--- config.mk ---
export PLATFORM = ihp-sg13g2
export DESIGN_NAME = multdiv_seq
export DESIGN_NICKNAME = d
export VERILOG_FILES = /design/src/rtl/multdiv_pkg.sv /design/src/rtl/abs32.sv /design/src/rtl/multdiv_seq.sv
export SDC_FILE = /design/constraint.sdc
export NUM_CORES = 1
export LEC_CHECK = 0
export ABC_AREA = 0
export CORE_MARGIN = 20
export CORE_UTILIZATION = 59
export CTS_BUF_LIST = sg13g2_buf_16
export CTS_CLUSTER_SIZE = 6
export DETAILED_ROUTE_END_ITERATION = 10
export DONT_BUFFER_PORTS = 1
export GPL_TIMING_DRIVEN = 0
export MAX_ROUTING_LAYER = Metal4
export PLACE_DENSITY = 0.85
export SETUP_SLACK_MARGIN = 0.1
export SLEW_MARGIN = 20
export SYNTH_ARGS = -nofsm -noshare
export SYNTH_HDL_FRONTEND = slang
export SYNTH_SLANG_ARGS = --single-unit
export TNS_END_PERCENT = 50
--- constraint.sdc ---
create_clock -name clock -period 4.9 [get_ports clock]
set_clock_uncertainty 0.1 [all_clocks]
set_input_delay 0.245 -clock clock [delete_from_list [all_inputs] [get_ports clock]]
set_output_delay 0.245 -clock clock [all_outputs]
set_load 0.005 [all_outputs]
--- src/rtl/multdiv_pkg.sv ---
// rtl/multdiv_pkg.sv - shared types and constants for the sequential multiply/divide unit
`timescale 1ns/1ps
package multdiv_pkg;

    localparam int WIDTH      = 32;
    localparam int ITERATIONS = 32;
    localparam int LATENCY    = 33;

    typedef enum logic [1:0] {
        ST_IDLE = 2'd0,
        ST_RUN  = 2'd1,
        ST_DONE = 2'd2
    } state_e;

endpackage

--- src/rtl/abs32.sv ---
// rtl/abs32.sv - combinational 32-bit conditional two's-complement negate
`timescale 1ns/1ps
module abs32 (
    input  logic [31:0] value_i,
    input  logic        negate_i,
    output logic [31:0] value_o
);

    assign value_o = negate_i ? (~value_i + 32'd1) : value_i;

endmodule

--- src/rtl/multdiv_seq.sv ---
// rtl/multdiv_seq.sv - 33-cycle signed multiply (shift-add) / divide (restoring) unit
`timescale 1ns/1ps
module multdiv_seq #(
    parameter int WIDTH = 32
) (
    input  logic             clock,
    input  logic             reset_n,
    input  logic [WIDTH-1:0] data_operandA,
    input  logic [WIDTH-1:0] data_operandB,
    input  logic             ctrl_MULT,
    input  logic             ctrl_DIV,
    output logic [WIDTH-1:0] data_result,
    output logic             data_exception,
    output logic             data_resultRDY
);
    import multdiv_pkg::*;

    localparam logic [5:0] ITER_LAST = 6'(ITERATIONS);

    state_e             state_q, state_d;
    logic [5:0]         cnt_q, cnt_d;
    logic [2*WIDTH-1:0] acc_q, acc_d;
    logic [WIDTH-1:0]   mag_b_q, mag_b_d;
    logic               is_mul_q, is_mul_d;
    logic               neg_q, neg_d;
    logic               div_ovf_q, div_ovf_d;
    logic [WIDTH-1:0]   result_q, result_d;
    logic               exc_q, exc_d;

    logic               start, iterate, finish;
    logic [WIDTH-1:0]   mag_a_in, mag_b_in, signed_low;
    logic [WIDTH:0]     mul_sum, div_diff;
    logic [2*WIDTH-1:0] mul_next, div_shift, div_next;
    logic [WIDTH-1:0]   final_res;
    logic               final_exc, mul_ovf;

    assign start = ctrl_MULT | ctrl_DIV;

    abs32 u_abs_a (.value_i(data_operandA), .negate_i(data_operandA[WIDTH-1]), .value_o(mag_a_in));
    abs32 u_abs_b (.value_i(data_operandB), .negate_i(data_operandB[WIDTH-1]), .value_o(mag_b_in));
    // Product low word and quotient both end in acc_q[31:0]; one sign fix serves both.
    abs32 u_sign  (.value_i(acc_q[WIDTH-1:0]), .negate_i(neg_q), .value_o(signed_low));

    always_ff @(posedge clock or negedge reset_n) begin
        if (!reset_n) begin
            state_q <= ST_IDLE;
        end else begin
            state_q <= state_d;
        end
    end

    always_comb begin
        state_d = state_q;
        if (start) begin
            state_d = ST_RUN;
        end else begin
            case (state_q)
                ST_RUN:  if (cnt_q == ITER_LAST) state_d = ST_DONE;
                ST_DONE: state_d = ST_IDLE;
                default: state_d = state_q;
            endcase
        end
    end

    always_comb begin
        data_resultRDY = (state_q == ST_DONE);
        iterate        = (state_q == ST_RUN) && (cnt_q != ITER_LAST) && !start;
        finish         = (state_q == ST_RUN) && (cnt_q == ITER_LAST) && !start;
    end

    always_comb begin
        mul_sum   = {1'b0, acc_q[2*WIDTH-1:WIDTH]} + (acc_q[0] ? {1'b0, mag_b_q} : '0);
        mul_next  = {mul_sum, acc_q[WIDTH-1:1]};
        div_shift = {acc_q[2*WIDTH-2:0], 1'b0};
        div_diff  = {1'b0, div_shift[2*WIDTH-1:WIDTH]} - {1'b0, mag_b_q};
        div_next  = div_diff[WIDTH] ? div_shift
                                    : {div_diff[WIDTH-1:0], div_shift[WIDTH-1:1], 1'b1};
    end

    // Range check on the unsigned magnitude: a negative result may reach 2^31, a positive one 2^31-1.
    always_comb begin
        mul_ovf = neg_q ? ((|acc_q[2*WIDTH-1:WIDTH]) | (acc_q[WIDTH-1] & (|acc_q[WIDTH-2:0])))
                        : (|acc_q[2*WIDTH-1:WIDTH-1]);
        final_res = signed_low;
        final_exc = 1'b0;
        if (is_mul_q) begin
            final_exc = mul_ovf;
        end else if (mag_b_q == '0) begin
            final_res = '0;
            final_exc = 1'b1;
        end else if (div_ovf_q) begin
            final_res = {1'b1, {(WIDTH-1){1'b0}}};
            final_exc = 1'b1;
        end
    end

    always_comb begin
        cnt_d     = cnt_q;
        acc_d     = acc_q;
        mag_b_d   = mag_b_q;
        is_mul_d  = is_mul_q;
        neg_d     = neg_q;
        div_ovf_d = div_ovf_q;
        result_d  = result_q;
        exc_d     = exc_q;
        if (start) begin
            cnt_d     = '0;
            acc_d     = {{WIDTH{1'b0}}, mag_a_in};
            mag_b_d   = mag_b_in;
            is_mul_d  = ctrl_MULT;
            neg_d     = data_operandA[WIDTH-1] ^ data_operandB[WIDTH-1];
            div_ovf_d = (data_operandA == {1'b1, {(WIDTH-1){1'b0}}}) && (&data_operandB);
        end else if (iterate) begin
            cnt_d = cnt_q + 6'd1;
            acc_d = is_mul_q ? mul_next : div_next;
        end else if (finish) begin
            result_d = final_res;
            exc_d    = final_exc;
        end
    end

    always_ff @(posedge clock or negedge reset_n) begin
        if (!reset_n) begin
            cnt_q     <= '0;
            acc_q     <= '0;
            mag_b_q   <= '0;
            is_mul_q  <= 1'b0;
            neg_q     <= 1'b0;
            div_ovf_q <= 1'b0;
            result_q  <= '0;
            exc_q     <= 1'b0;
        end else begin
            cnt_q     <= cnt_d;
            acc_q     <= acc_d;
            mag_b_q   <= mag_b_d;
            is_mul_q  <= is_mul_d;
            neg_q     <= neg_d;
            div_ovf_q <= div_ovf_d;
            result_q  <= result_d;
            exc_q     <= exc_d;
        end
    end

    assign data_result    = result_q;
    assign data_exception = exc_q;

endmodule

==> results of run 1 <==
per-stage QoR:
stage | utilization, % | instance area, um2
2_1_floorplan | - | 24200
3_3_place_gp | 61.0 | 24200
3_5_place_dp | 63.4 | 25200
4_1_cts | 70.1 | 27800
5_1_grt | 70.1 | 27900
6_report | 70.1 | 27900
worst max-delay path: stages (launching register included):
cell and delay, ps:
dfrbpq_1 170, buf_2 160, buf_1 190, buf_1 230, buf_1 180, buf_1 260
buf_1 190, buf_1 240, buf_1 180, buf_1 260, buf_2 190, buf_1 250
buf_1 180, buf_1 260, buf_1 230, buf_1 290, nand2_1 110, xor2_1 170
a21oi_1 110, o21ai_1 110, a22oi_1 70
power by group through the flow:
stage	Sequential, uW	Clock (uW)	Combinational, uW
floorplan	1660	0	629
global placement	1670	0	794
detailed placement	1670	0	866
CTS	1660	1980	897
global route	1660	2040	998
finish	1660	1990	940
synthesized netlist by cell type, types with 2 or more instances:
| cell | instances | area (um2) |
|---|---|---|
| o21ai_1 | 264 | 2400 |
| nand2_1 | 244 | 1770 |
| buf_1 | 223 | 1620 |
| nor2_1 | 147 | 1070 |
| dfrbpq_1 | 140 | 6860 |
| xnor2_1 | 139 | 2020 |
| a21oi_1 | 132 | 1200 |
| inv_1 | 97 | 528 |
| xor2_1 | 76 | 1100 |
| nor2b_1 | 62 | 562 |
| a22oi_1 | 56 | 608 |
| nand3_1 | 41 | 372 |
| nand2b_1 | 38 | 345 |
| and2_1 | 35 | 318 |
| nor3_1 | 34 | 308 |
| nor4_1 | 33 | 359 |
| a21o_1 | 31 | 394 |
| or2_1 | 27 | 245 |
| buf_2 | 26 | 236 |
| a221oi_1 | 24 | 348 |
| nand4_1 | 23 | 250 |
| mux2_1 | 14 | 254 |
| buf_4 | 12 | 174 |
| nand3b_1 | 12 | 152 |
| or4_1 | 12 | 174 |
| or3_1 | 11 | 140 |
| and3_1 | 7 | 88.9 |
| and4_1 | 6 | 87.1 |
| nor4_2 | 5 | 109 |
| nor2b_2 | 3 | 38.1 |
| nor3_2 | 3 | 49.0 |
| nand2b_2 | 2 | 29.0 |
flip-flops by register name (all words and copies together), names as in the netlist:
name            flops
state_q             2
mag_b_q            32
is_mul_q            1
data_result        32
acc_q              64
cnt_q               6
div_ovf_q           1
neg_q               1
data_exception      1
what timing repair did:
action / in CTS / in global routing
hold buffers: 23 / 1
hold endpoints to repair: 22 / 1
gates resized for setup: 0 / 0
cells by family after synthesis:
group                     count (synthesis)  synth area share [%]
and+or+nand+nor                         747                  26.8
AOI/OAI and AO/OA                       508                  20.5
buffers and inverters                   358                  10.5
xor gates and xnor gates                215                  12.9
DFF                                     140                  28.3
muxes                                    14                  1.05
final cells by class:
cell class / instances / area, um2
Inverter: 97 / 528
Multi-Input combinational cell: 1484 / 14800
Sequential cell: 140 / 6860
Timing Repair Buffer: 154 / 1340
Buffer: 261 / 2030
Fill cell: 1832 / 11900
Clock inverter: 12 / 65.3
Clock buffer: 49 / 2220
worst max-delay path by stage:
| stage | start | end | cells past startpoint |
|---|---|---|---|
| 6_report | acc_q[0] | acc_q[31] | 20 |
| 5_1_grt | acc_q[0] | acc_q[61] | 19 |
| 4_1_cts | acc_q[0] | acc_q[61] | 19 |
| 3_5_place_dp | acc_q[0] | acc_q[31] | 20 |
| 3_3_place_gp | acc_q[0] | acc_q[31] | 13 |
| 2_1_floorplan | data_operandB[1] | mag_b_q[30] | 18 |
per-layer routing:
metal	share of wire [%]	track usage [%]
Metal2	41	36.8
Metal3	45	24.9
Metal4	14	2.01
Metal5	0	-
==> results.tsv, run 1 <==
metric	value	unit
Final Net Count	2255	
failing checks	hold timing, fanout limit	
gr ovfl total	0	
kind of end point of the critical path	flop	
CP Data Required Time	4970	ps
final hold viol count	19	
switching power of the nets	1150	uW
Initial DRT Pass Iterations	6	
Routed Metal2 length	29100	um
final setup vio count	0	
CTS sink cnt	140	
Metal4 wire length	9550	um
pwr/cell area	165	nW/um2
Slew headroom	82.8	%
post-synthesis sequential area ratio	28.3	%
slew at the pin closest to its max-slew limit	432	ps
clock share of power	43.4	%
latest clock arrival within the worst-skew pair	300	ps
tightest hold margin	-33.4	ps
row cnt	52	
Syn Nets	2050	
Most used DFF post-synth	dfrbpq_1	
leakage	0.945	uW
Setup CP Type	reg -> reg	
Synth Register Bits	140	
outcome	complete, but fails checks	
Initial Util	61.0	%
Place WS	904	ps
Final TNS setup	0	ps
Die X	243	um
Fmax	235	MHz
Layout area overhead	14.9	%
Sw Share	24.9	%
commonest cells after routing, fill and taps aside	353 x buf_1, 264 x o21ai_1, 244 x nand2_1, 147 x nor2_1, 140 x dfrbpq_1	
R2R Path Start	acc_q[0]	
Metal3 wire length	31800	um
CTS tree	built	
post-CTS setup buffer count	0	
Setup WS post-layout	640	ps
RSZ-0062 raised after global routing	false	
max-fanout violation count	1	
Root Buffer	buf_16	
layout cell share with drive strength beyond 1	4.69	%
placed insts	2112	
commonest non-fill, non-tap cell in the layout	buf_1	
1st-iter DRT viols	1850	
total power draw	4590	uW
clk buf depth	3	
n_taps	0	
Wirelength per Cell	32.1	um
hpwl dp	51800	um
H-tree Lvls	5	
critical path arrival	4330	ps
worst vdd rail ir drop	0.00633	V
R2R depth	20	
WL final	70400	um
core area	39700	um2
via count	15800	
All-Layer GR Usage	21.5	%
final worst-path cycle share	86.9	%
# DRC	0	
clock-pin slew on the worst setup and hold paths	20	ps
fin cells	2197	
number of max-cap violations	0	
syn avg cell area	12.2	um2
min Tclk post-route	4260	ps
Die Y	243	um
Ports	102	
DR vias/cell	7.19	
Comb pwr share	20.5	%
CTS buffer count	49	
reg2reg end	acc_q[31]	
first-pass GRT wire length	106000	um
Netlist Area Pre-Place	24200	um2
internal power consumption	3450	uW
HP Class	in -> async	
Max Slew Vio Count	0	
flop-to-flop setup slack	640	ps
Die ar.	58900	um2
CP startpoint kind	flop	
Synth Warn #	1	
number of global-route vias before repair	14600	
initial antenna violation count	0	
RePlAce Congestion	0.728	
largest fanout on the critical path	8	
post-synth cell types	35	
Post-Syn Instances	1982	
pin count of the biggest net entering global routing	141	
Diodes inserted	0	
number of I/O port buffers	0	
sequential fraction of design power	36.1	%
Antenna Nets Post-Route	0	
(Power assumes the default switching activity.)
==> run 2: changes to the inputs <==
--- a/config.mk
+++ b/config.mk
@@ -7,17 +7,18 @@
 export LEC_CHECK = 0
 export ABC_AREA = 0
 export CORE_MARGIN = 20
-export CORE_UTILIZATION = 59
+export CORE_UTILIZATION = 45
 export CTS_BUF_LIST = sg13g2_buf_16
 export CTS_CLUSTER_SIZE = 6
 export DETAILED_ROUTE_END_ITERATION = 10
 export DONT_BUFFER_PORTS = 1
 export GPL_TIMING_DRIVEN = 0
 export MAX_ROUTING_LAYER = Metal4
-export PLACE_DENSITY = 0.85
+export PLACE_DENSITY = 0.69
 export SETUP_SLACK_MARGIN = 0.1
 export SLEW_MARGIN = 20
 export SYNTH_ARGS = -nofsm -noshare
 export SYNTH_HDL_FRONTEND = slang
+export SYNTH_HIERARCHICAL = 1
 export SYNTH_SLANG_ARGS = --single-unit
 export TNS_END_PERCENT = 50
==> run 2 against run 1 <==
Net effect: the flow finishes with violations (fanout limit); final cell count fell by 7.9%; highest routed layer unchanged; clock-buffer cell count did not move; via count fell by 8.6%.
==> results.tsv, run 2 <==
metric	value	unit
Most used DFF post-synth	dfrbpq_1	
All-Layer GR Usage	17.1	%
number of I/O port buffers	0	
slowest CP cell	buf_1	
commonest non-fill, non-tap cell in the layout	o21ai_1	
syn avg cell area	12.7	um2
Fmax	250	MHz
kind of end point of the critical path	flop	
Die ar.	71300	um2
final worst-path cycle share	81.7	%
final instance area	26600	um2
CP Data Required Time	4950	ps
cell mode on critical path	buf_1	
Syn Nets	1897	
Synth Register Bits	140	
DR vias/cell	7.14	
CP startpoint kind	flop	
Initial DRT Pass Iterations	5	
Final TNS setup	0	ps
CTS sink cnt	140	
max reg flops	64	
post-layout util	52.6	%
via count	14500	
max-fanout violation count	1	
Worst path max stage delay	310	ps
Metal3 wire length	30400	um
latest clock arrival within the worst-skew pair	290	ps
failing checks	fanout limit	
Fill cells	2946	
Root Buffer	buf_16	
pin count of the biggest net entering global routing	141	
CTS tree	built	
Diodes inserted	0	
number of global-route vias before repair	13800	
most numerous cell in the Yosys netlist	o21ai_1	
Most flops, register	acc_q	
pwr/cell area	168	nW/um2
HP Class	in -> async	
initial antenna violation count	0	
Netlist Area Pre-Place	23200	um2
commonest cells after routing, fill and taps aside	275 x o21ai_1, 260 x buf_1, 252 x nand2_1, 193 x xnor2_1, 140 x dfrbpq_1	
n_taps	0	
Final Net Count	2082	
core area	50500	um2
post-synth top area cell	dfrbpq_1	
outcome	complete, but fails checks	
RSZ-0062 raised after global routing	false	
Wirelength per Cell	33.9	um
Ports	102	
leakage	1.64	uW
CP Cell Sequence	buf_1 > buf_1 > buf_1 > buf_1 > buf_1 > buf_1 > buf_1 > buf_1 > buf_1 > buf_1 > buf_1 > buf_1 > buf_1 > buf_1 > nand3_1 > o21ai_1 > xnor2_1 > a22oi_1 > o21ai_1	
Routed Metal2 length	30600	um
layout cell share with drive strength beyond 1	4.35	%
Die X	267	um
Slew headroom	78.6	%
R2R Path Start	acc_q[0]	
post-synth top area share	29.6	%
worst vdd rail ir drop	0.00263	V
clock-pin slew on the worst setup and hold paths	20	ps
# DRC	0	
first-pass GRT wire length	102000	um
Setup CP Type	reg -> reg	
post-synthesis sequential area ratio	29.6	%
Max Slew Vio Count	0	
gr ovfl total	0	
flop-to-flop setup slack	890	ps
number of max-cap violations	0	
dominant cells by area after synthesis	dfrbpq_1 30%, xnor2_1 12%, o21ai_1 11%, nand2_1 7.9%, a21oi_1 4.5%	
H-tree Lvls	5	
Antenna Nets Post-Route	0	
Top Metal Used	Metal4	
Placed Area	24000	um2
Setup WS post-layout	895	ps
final hold viol count	0	
min Tclk post-route	4010	ps
WL final	68700	um
final setup vio count	0	
tightest hold margin	1.50	ps
Commonest cells post-synth	275 x o21ai_1, 252 x nand2_1, 193 x xnor2_1	
Initial Util	45.9	%
Die Y	267	um
reg2reg end	acc_q[56]	
R2R depth	19	
row cnt	59	
CTS buffer count	49	
clk buf depth	3	
post-synth cell types	35	
Place WS	997	ps
largest fanout on the critical path	8	
slew at the pin closest to its max-slew limit	536	ps
Metal4 wire length	7620	um
1st-iter DRT viols	1360	
Layout area overhead	14.7	%
critical path arrival	4050	ps
Post-Syn Instances	1829	
Synth Warn #	6	
hpwl dp	53700	um
RePlAce Congestion	0.633	
-- run 2: cell types whose count changed in the layout (fill, tap and decap cells not counted), sizes merged, moves of 10 or more --
cell / change
nor4: +16
xor2: -45
a21oi: -16
o21ai: +11
xnor2: +54
inv: -11
buf: -114
nor2b: -15
a22oi: +14
or3: +10
nor2: -51
and2: -14
-- run 2: stage by stage --
step           std cells  power, uW
2_1_floorplan       1829       2230
3_3_place_gp        1829       2390
3_5_place_dp        1947       2450
4_1_cts             2024       4440
5_1_grt             2024       4590
6_report            2024       4470
-- run 2: layout make-up --
class | count | area [um2] | area share, %
multi-input cells | 1444 | 14600 | 55.0
flip-flops and latches | 140 | 6860 | 25.8
clock buffers | 49 | 2220 | 8.36
plain buffers | 159 | 1230 | 4.63
repair buffers | 134 | 1120 | 4.20
inverters | 86 | 468 | 1.76
clock inverters | 12 | 65.3 | 0.246
-- run 2: how the worst max path moves through the flow --
stage | start | slack [ps] | cells after the start | to
2_1_floorplan | acc_q[32] | 2300 | 18 | acc_q[63]
3_3_place_gp | acc_q[31] | 1600 | 21 | acc_q[45]
3_5_place_dp | acc_q[0] | 1000 | 18 | acc_q[55]
4_1_cts | acc_q[0] | 980 | 18 | acc_q[55]
5_1_grt | acc_q[0] | 660 | 18 | acc_q[55]
6_report | acc_q[0] | 890 | 19 | acc_q[56]
-- run 2: critical path, delay by kind of cell, from the launching register on --
family,cells,cell delay [ps]
and+or+nand+nor,1,120
DFF,1,260
AOI/OAI and AO/OA,3,230
xor gates and xnor gates,1,130
buffers and inverters,14,3020
-- run 2: routing by layer --
metal / vias to the layer above / GRT usage (%)
Metal1: 6770 / -
Metal2: 6771 / 29.2
Metal3: 911 / 19.4
Metal4: 0 / 1.98
Metal5: - / -
-- run 2: kinds of logic after synthesis --
family	count (synthesis)	synth area share, %
and+or+nand+nor	698	26.6
AOI/OAI and AO/OA	509	21.4
buffers and inverters	245	7.33
xor gates and xnor gates	224	14.0
DFF	140	29.6
muxes	13	1.02
-- run 2: what timing repair did --
action,4_1_cts,5_1_grt
setup buffers,0,0
hold buffers,16,0
gates resized for setup,0,0
hold endpoints to repair,16,0
setup endpoints to repair,0,0
-- run 2: power by group --
| group | total, uW | switching (uW) | internal [uW] |
|---|---|---|---|
| Sequential | 1710 | 62.5 | 1640 |
| Clock | 1990 | 539 | 1450 |
| Combinational | 766 | 465 | 301 |
| Total | 4470 | 1070 | 3400 |
==> run 3: changes to the inputs <==
==> constraint.sdc (replaced) <==
create_clock -name clock -period 3.7 [get_ports clock]
set_clock_uncertainty 0.1 [all_clocks]
set_input_delay 0.185 -clock clock [delete_from_list [all_inputs] [get_ports clock]]
set_output_delay 0.185 -clock clock [all_outputs]
set_load 0.005 [all_outputs]
==> run 3 against run 2 <==
Net effect: maximum frequency up 12%; critical path type unchanged; combinational power rose by 45%; the flow finishes with violations (hold timing, fanout limit); final area up 4.7%; largest cell class unchanged; critical endpoint is now acc_q[33]; critical path depth increased by 21.
==> results.tsv, run 3 (synthesized netlist as in run 2, its figures left out) <==
metric	value	unit
RSZ-0062 raised after global routing	true	
commonest non-fill, non-tap cell in the layout	buf_1	
number of I/O port buffers	0	
R2R depth	40	
tightest hold margin	-60.5	ps
layout cell share with drive strength beyond 1	5.19	%
CTS buffer count	49	
total power draw	6010	uW
clk buf depth	3	
min Tclk post-route	3560	ps
Fmax	281	MHz
core area	50500	um2
WL final	72100	um
Setup WS post-layout	136	ps
reg2reg end	acc_q[33]	
register area	6860	um2
cell mode on critical path	buf_1	
largest fanout on the critical path	8	
Metal3 wire length	31300	um
critical path's top delay family	buffers and inverters	
clock-pin slew on the worst setup and hold paths	20	ps
critical path arrival	3620	ps
Max Slew Vio Count	0	
DR vias/cell	7.10	
placed insts	1947	
Layout area overhead	20.1	%
Antenna Nets Post-Route	0	
H-tree Lvls	5	
final hold viol count	81	
max reg flops	64	
outcome	complete, but fails checks	
Root Buffer	buf_16	
via count	15100	
flop-to-flop setup slack	140	ps
number of global-route vias before repair	14100	
final instance area	27800	um2
row cnt	59	
hpwl dp	53700	um
Die ar.	71300	um2
final worst-path cycle share	96.3	%
Slew headroom	79.0	%
number of max-cap violations	0	
kind of end point of the critical path	flop	
All-Layer GR Usage	17.6	%
Initial Util	45.9	%
Most flops, register	acc_q	
latest clock arrival within the worst-skew pair	290	ps
HP Class	in -> async	
Final Net Count	2177	
Wirelength per Cell	33.8	um
slew at the pin closest to its max-slew limit	526	ps
1st-iter DRT viols	1520	
failing checks	hold timing, fanout limit	
Die X	267	um
leakage	1.59	uW
Ports	102	
commonest cells after routing, fill and taps aside	301 x buf_1, 275 x o21ai_1, 250 x nand2_1, 193 x xnor2_1, 140 x dfrbpq_1	
CTS sink cnt	140	
slowest CP cell	dfrbpq_1	
Routed Metal2 length	31400	um
first-pass GRT wire length	105000	um
# DRC	0	
n_taps	0	
multi-input combinational cell area	14700	um2
pwr/cell area	216	nW/um2
Die Y	267	um
Placed Area	24000	um2
Setup CP Type	reg -> reg	
RePlAce Congestion	0.633	
Initial DRT Pass Iterations	5	
max-fanout violation count	1	
CP bufs+invs	35	
worst vdd rail ir drop	0.00337	V
CP Data Required Time	3760	ps
final setup vio count	0	
Place WS	-203	ps
gr ovfl total	0	
Final TNS setup	0	ps
pin count of the biggest net entering global routing	141	
Metal4 wire length	9400	um
initial antenna violation count	1	
Fill cells	2837	
CTS tree	built	
R2R Path Start	mag_b_q[0]	
CP startpoint kind	flop	
Worst path max stage delay	180	ps
fin cells	2132	
==> run 3: cell types whose count changed in the layout (fill, tap and decap cells not counted), sizes merged <==
cell         change
antennanp       +13
buf             +53
dlygate4sd3     +42
==> run 3: worst max path at each step <==
stage	endpoint	slack, ps	start	depth (start not counted)
2_1_floorplan	acc_q[63]	1100	acc_q[32]	18
3_3_place_gp	acc_q[45]	400	acc_q[31]	21
3_5_place_dp	acc_q[55]	-200	acc_q[0]	18
4_1_cts	acc_q[51]	90	acc_q[32]	23
5_1_grt	acc_q[43]	-80	acc_q[32]	33
6_report	acc_q[33]	140	mag_b_q[0]	40
==> run 3: power breakdown <==
group          total (uW)  internal, uW  switching (uW)
sequential           2260          2180            83.8
clock                2640          1930             717
combinational        1110           453             654
total                6010          4560            1460
==> run 3: cell type report <==
type | count | area share, %
multi-input combinational | 1444 | 52.8
sequential | 140 | 24.6
timing repair buffer | 229 | 7.99
clock buffer | 49 | 7.98
buffer | 159 | 4.48
inverter | 86 | 1.68
antenna | 13 | 0.254
clock inverter | 12 | 0.235
==> run 3: through the flow <==
| stage | utilization (%) | hold WS, ps |
|---|---|---|
| final | 55.1 | -60.5 |
| after global routing | 55.0 | 19.8 |
| after CTS | 54.0 | 0.0862 |
| after detailed placement | 47.6 | 191 |
| after global placement | 45.9 | 189 |
| after floorplan | - | 182 |
==> run 3: metal layers <==
metal   global-route usage [%]  vias to the layer above  part of all wire, %
Metal5                       -                        -                    0
Metal4                    2.24                        0                   13
Metal3                    19.7                     1100                   43
Metal2                    30.1                     7064                   44
Metal1                       -                     6976                    -
==> run 3: worst register-to-register path: cells and delay by family (launching register included) <==
kind / cells / stage delay (ps)
compound gates: 1 / 80
simple gates: 2 / 200
buf+inv: 35 / 2690
flops: 1 / 180
xor+xnor: 2 / 190
==> run 3: repair_timing <==
| item | CTS | global route |
|---|---|---|
| hold endpoints to repair | 55 | 0 |
| resized for setup | 5 | 21 |
| endpoints found under the setup margin | 15 | 25 |
| setup buffers | 0 | 53 |
| cloned | 0 | 0 |
| pin swaps | 1 | 7 |
| hold buffers | 58 | 0 |
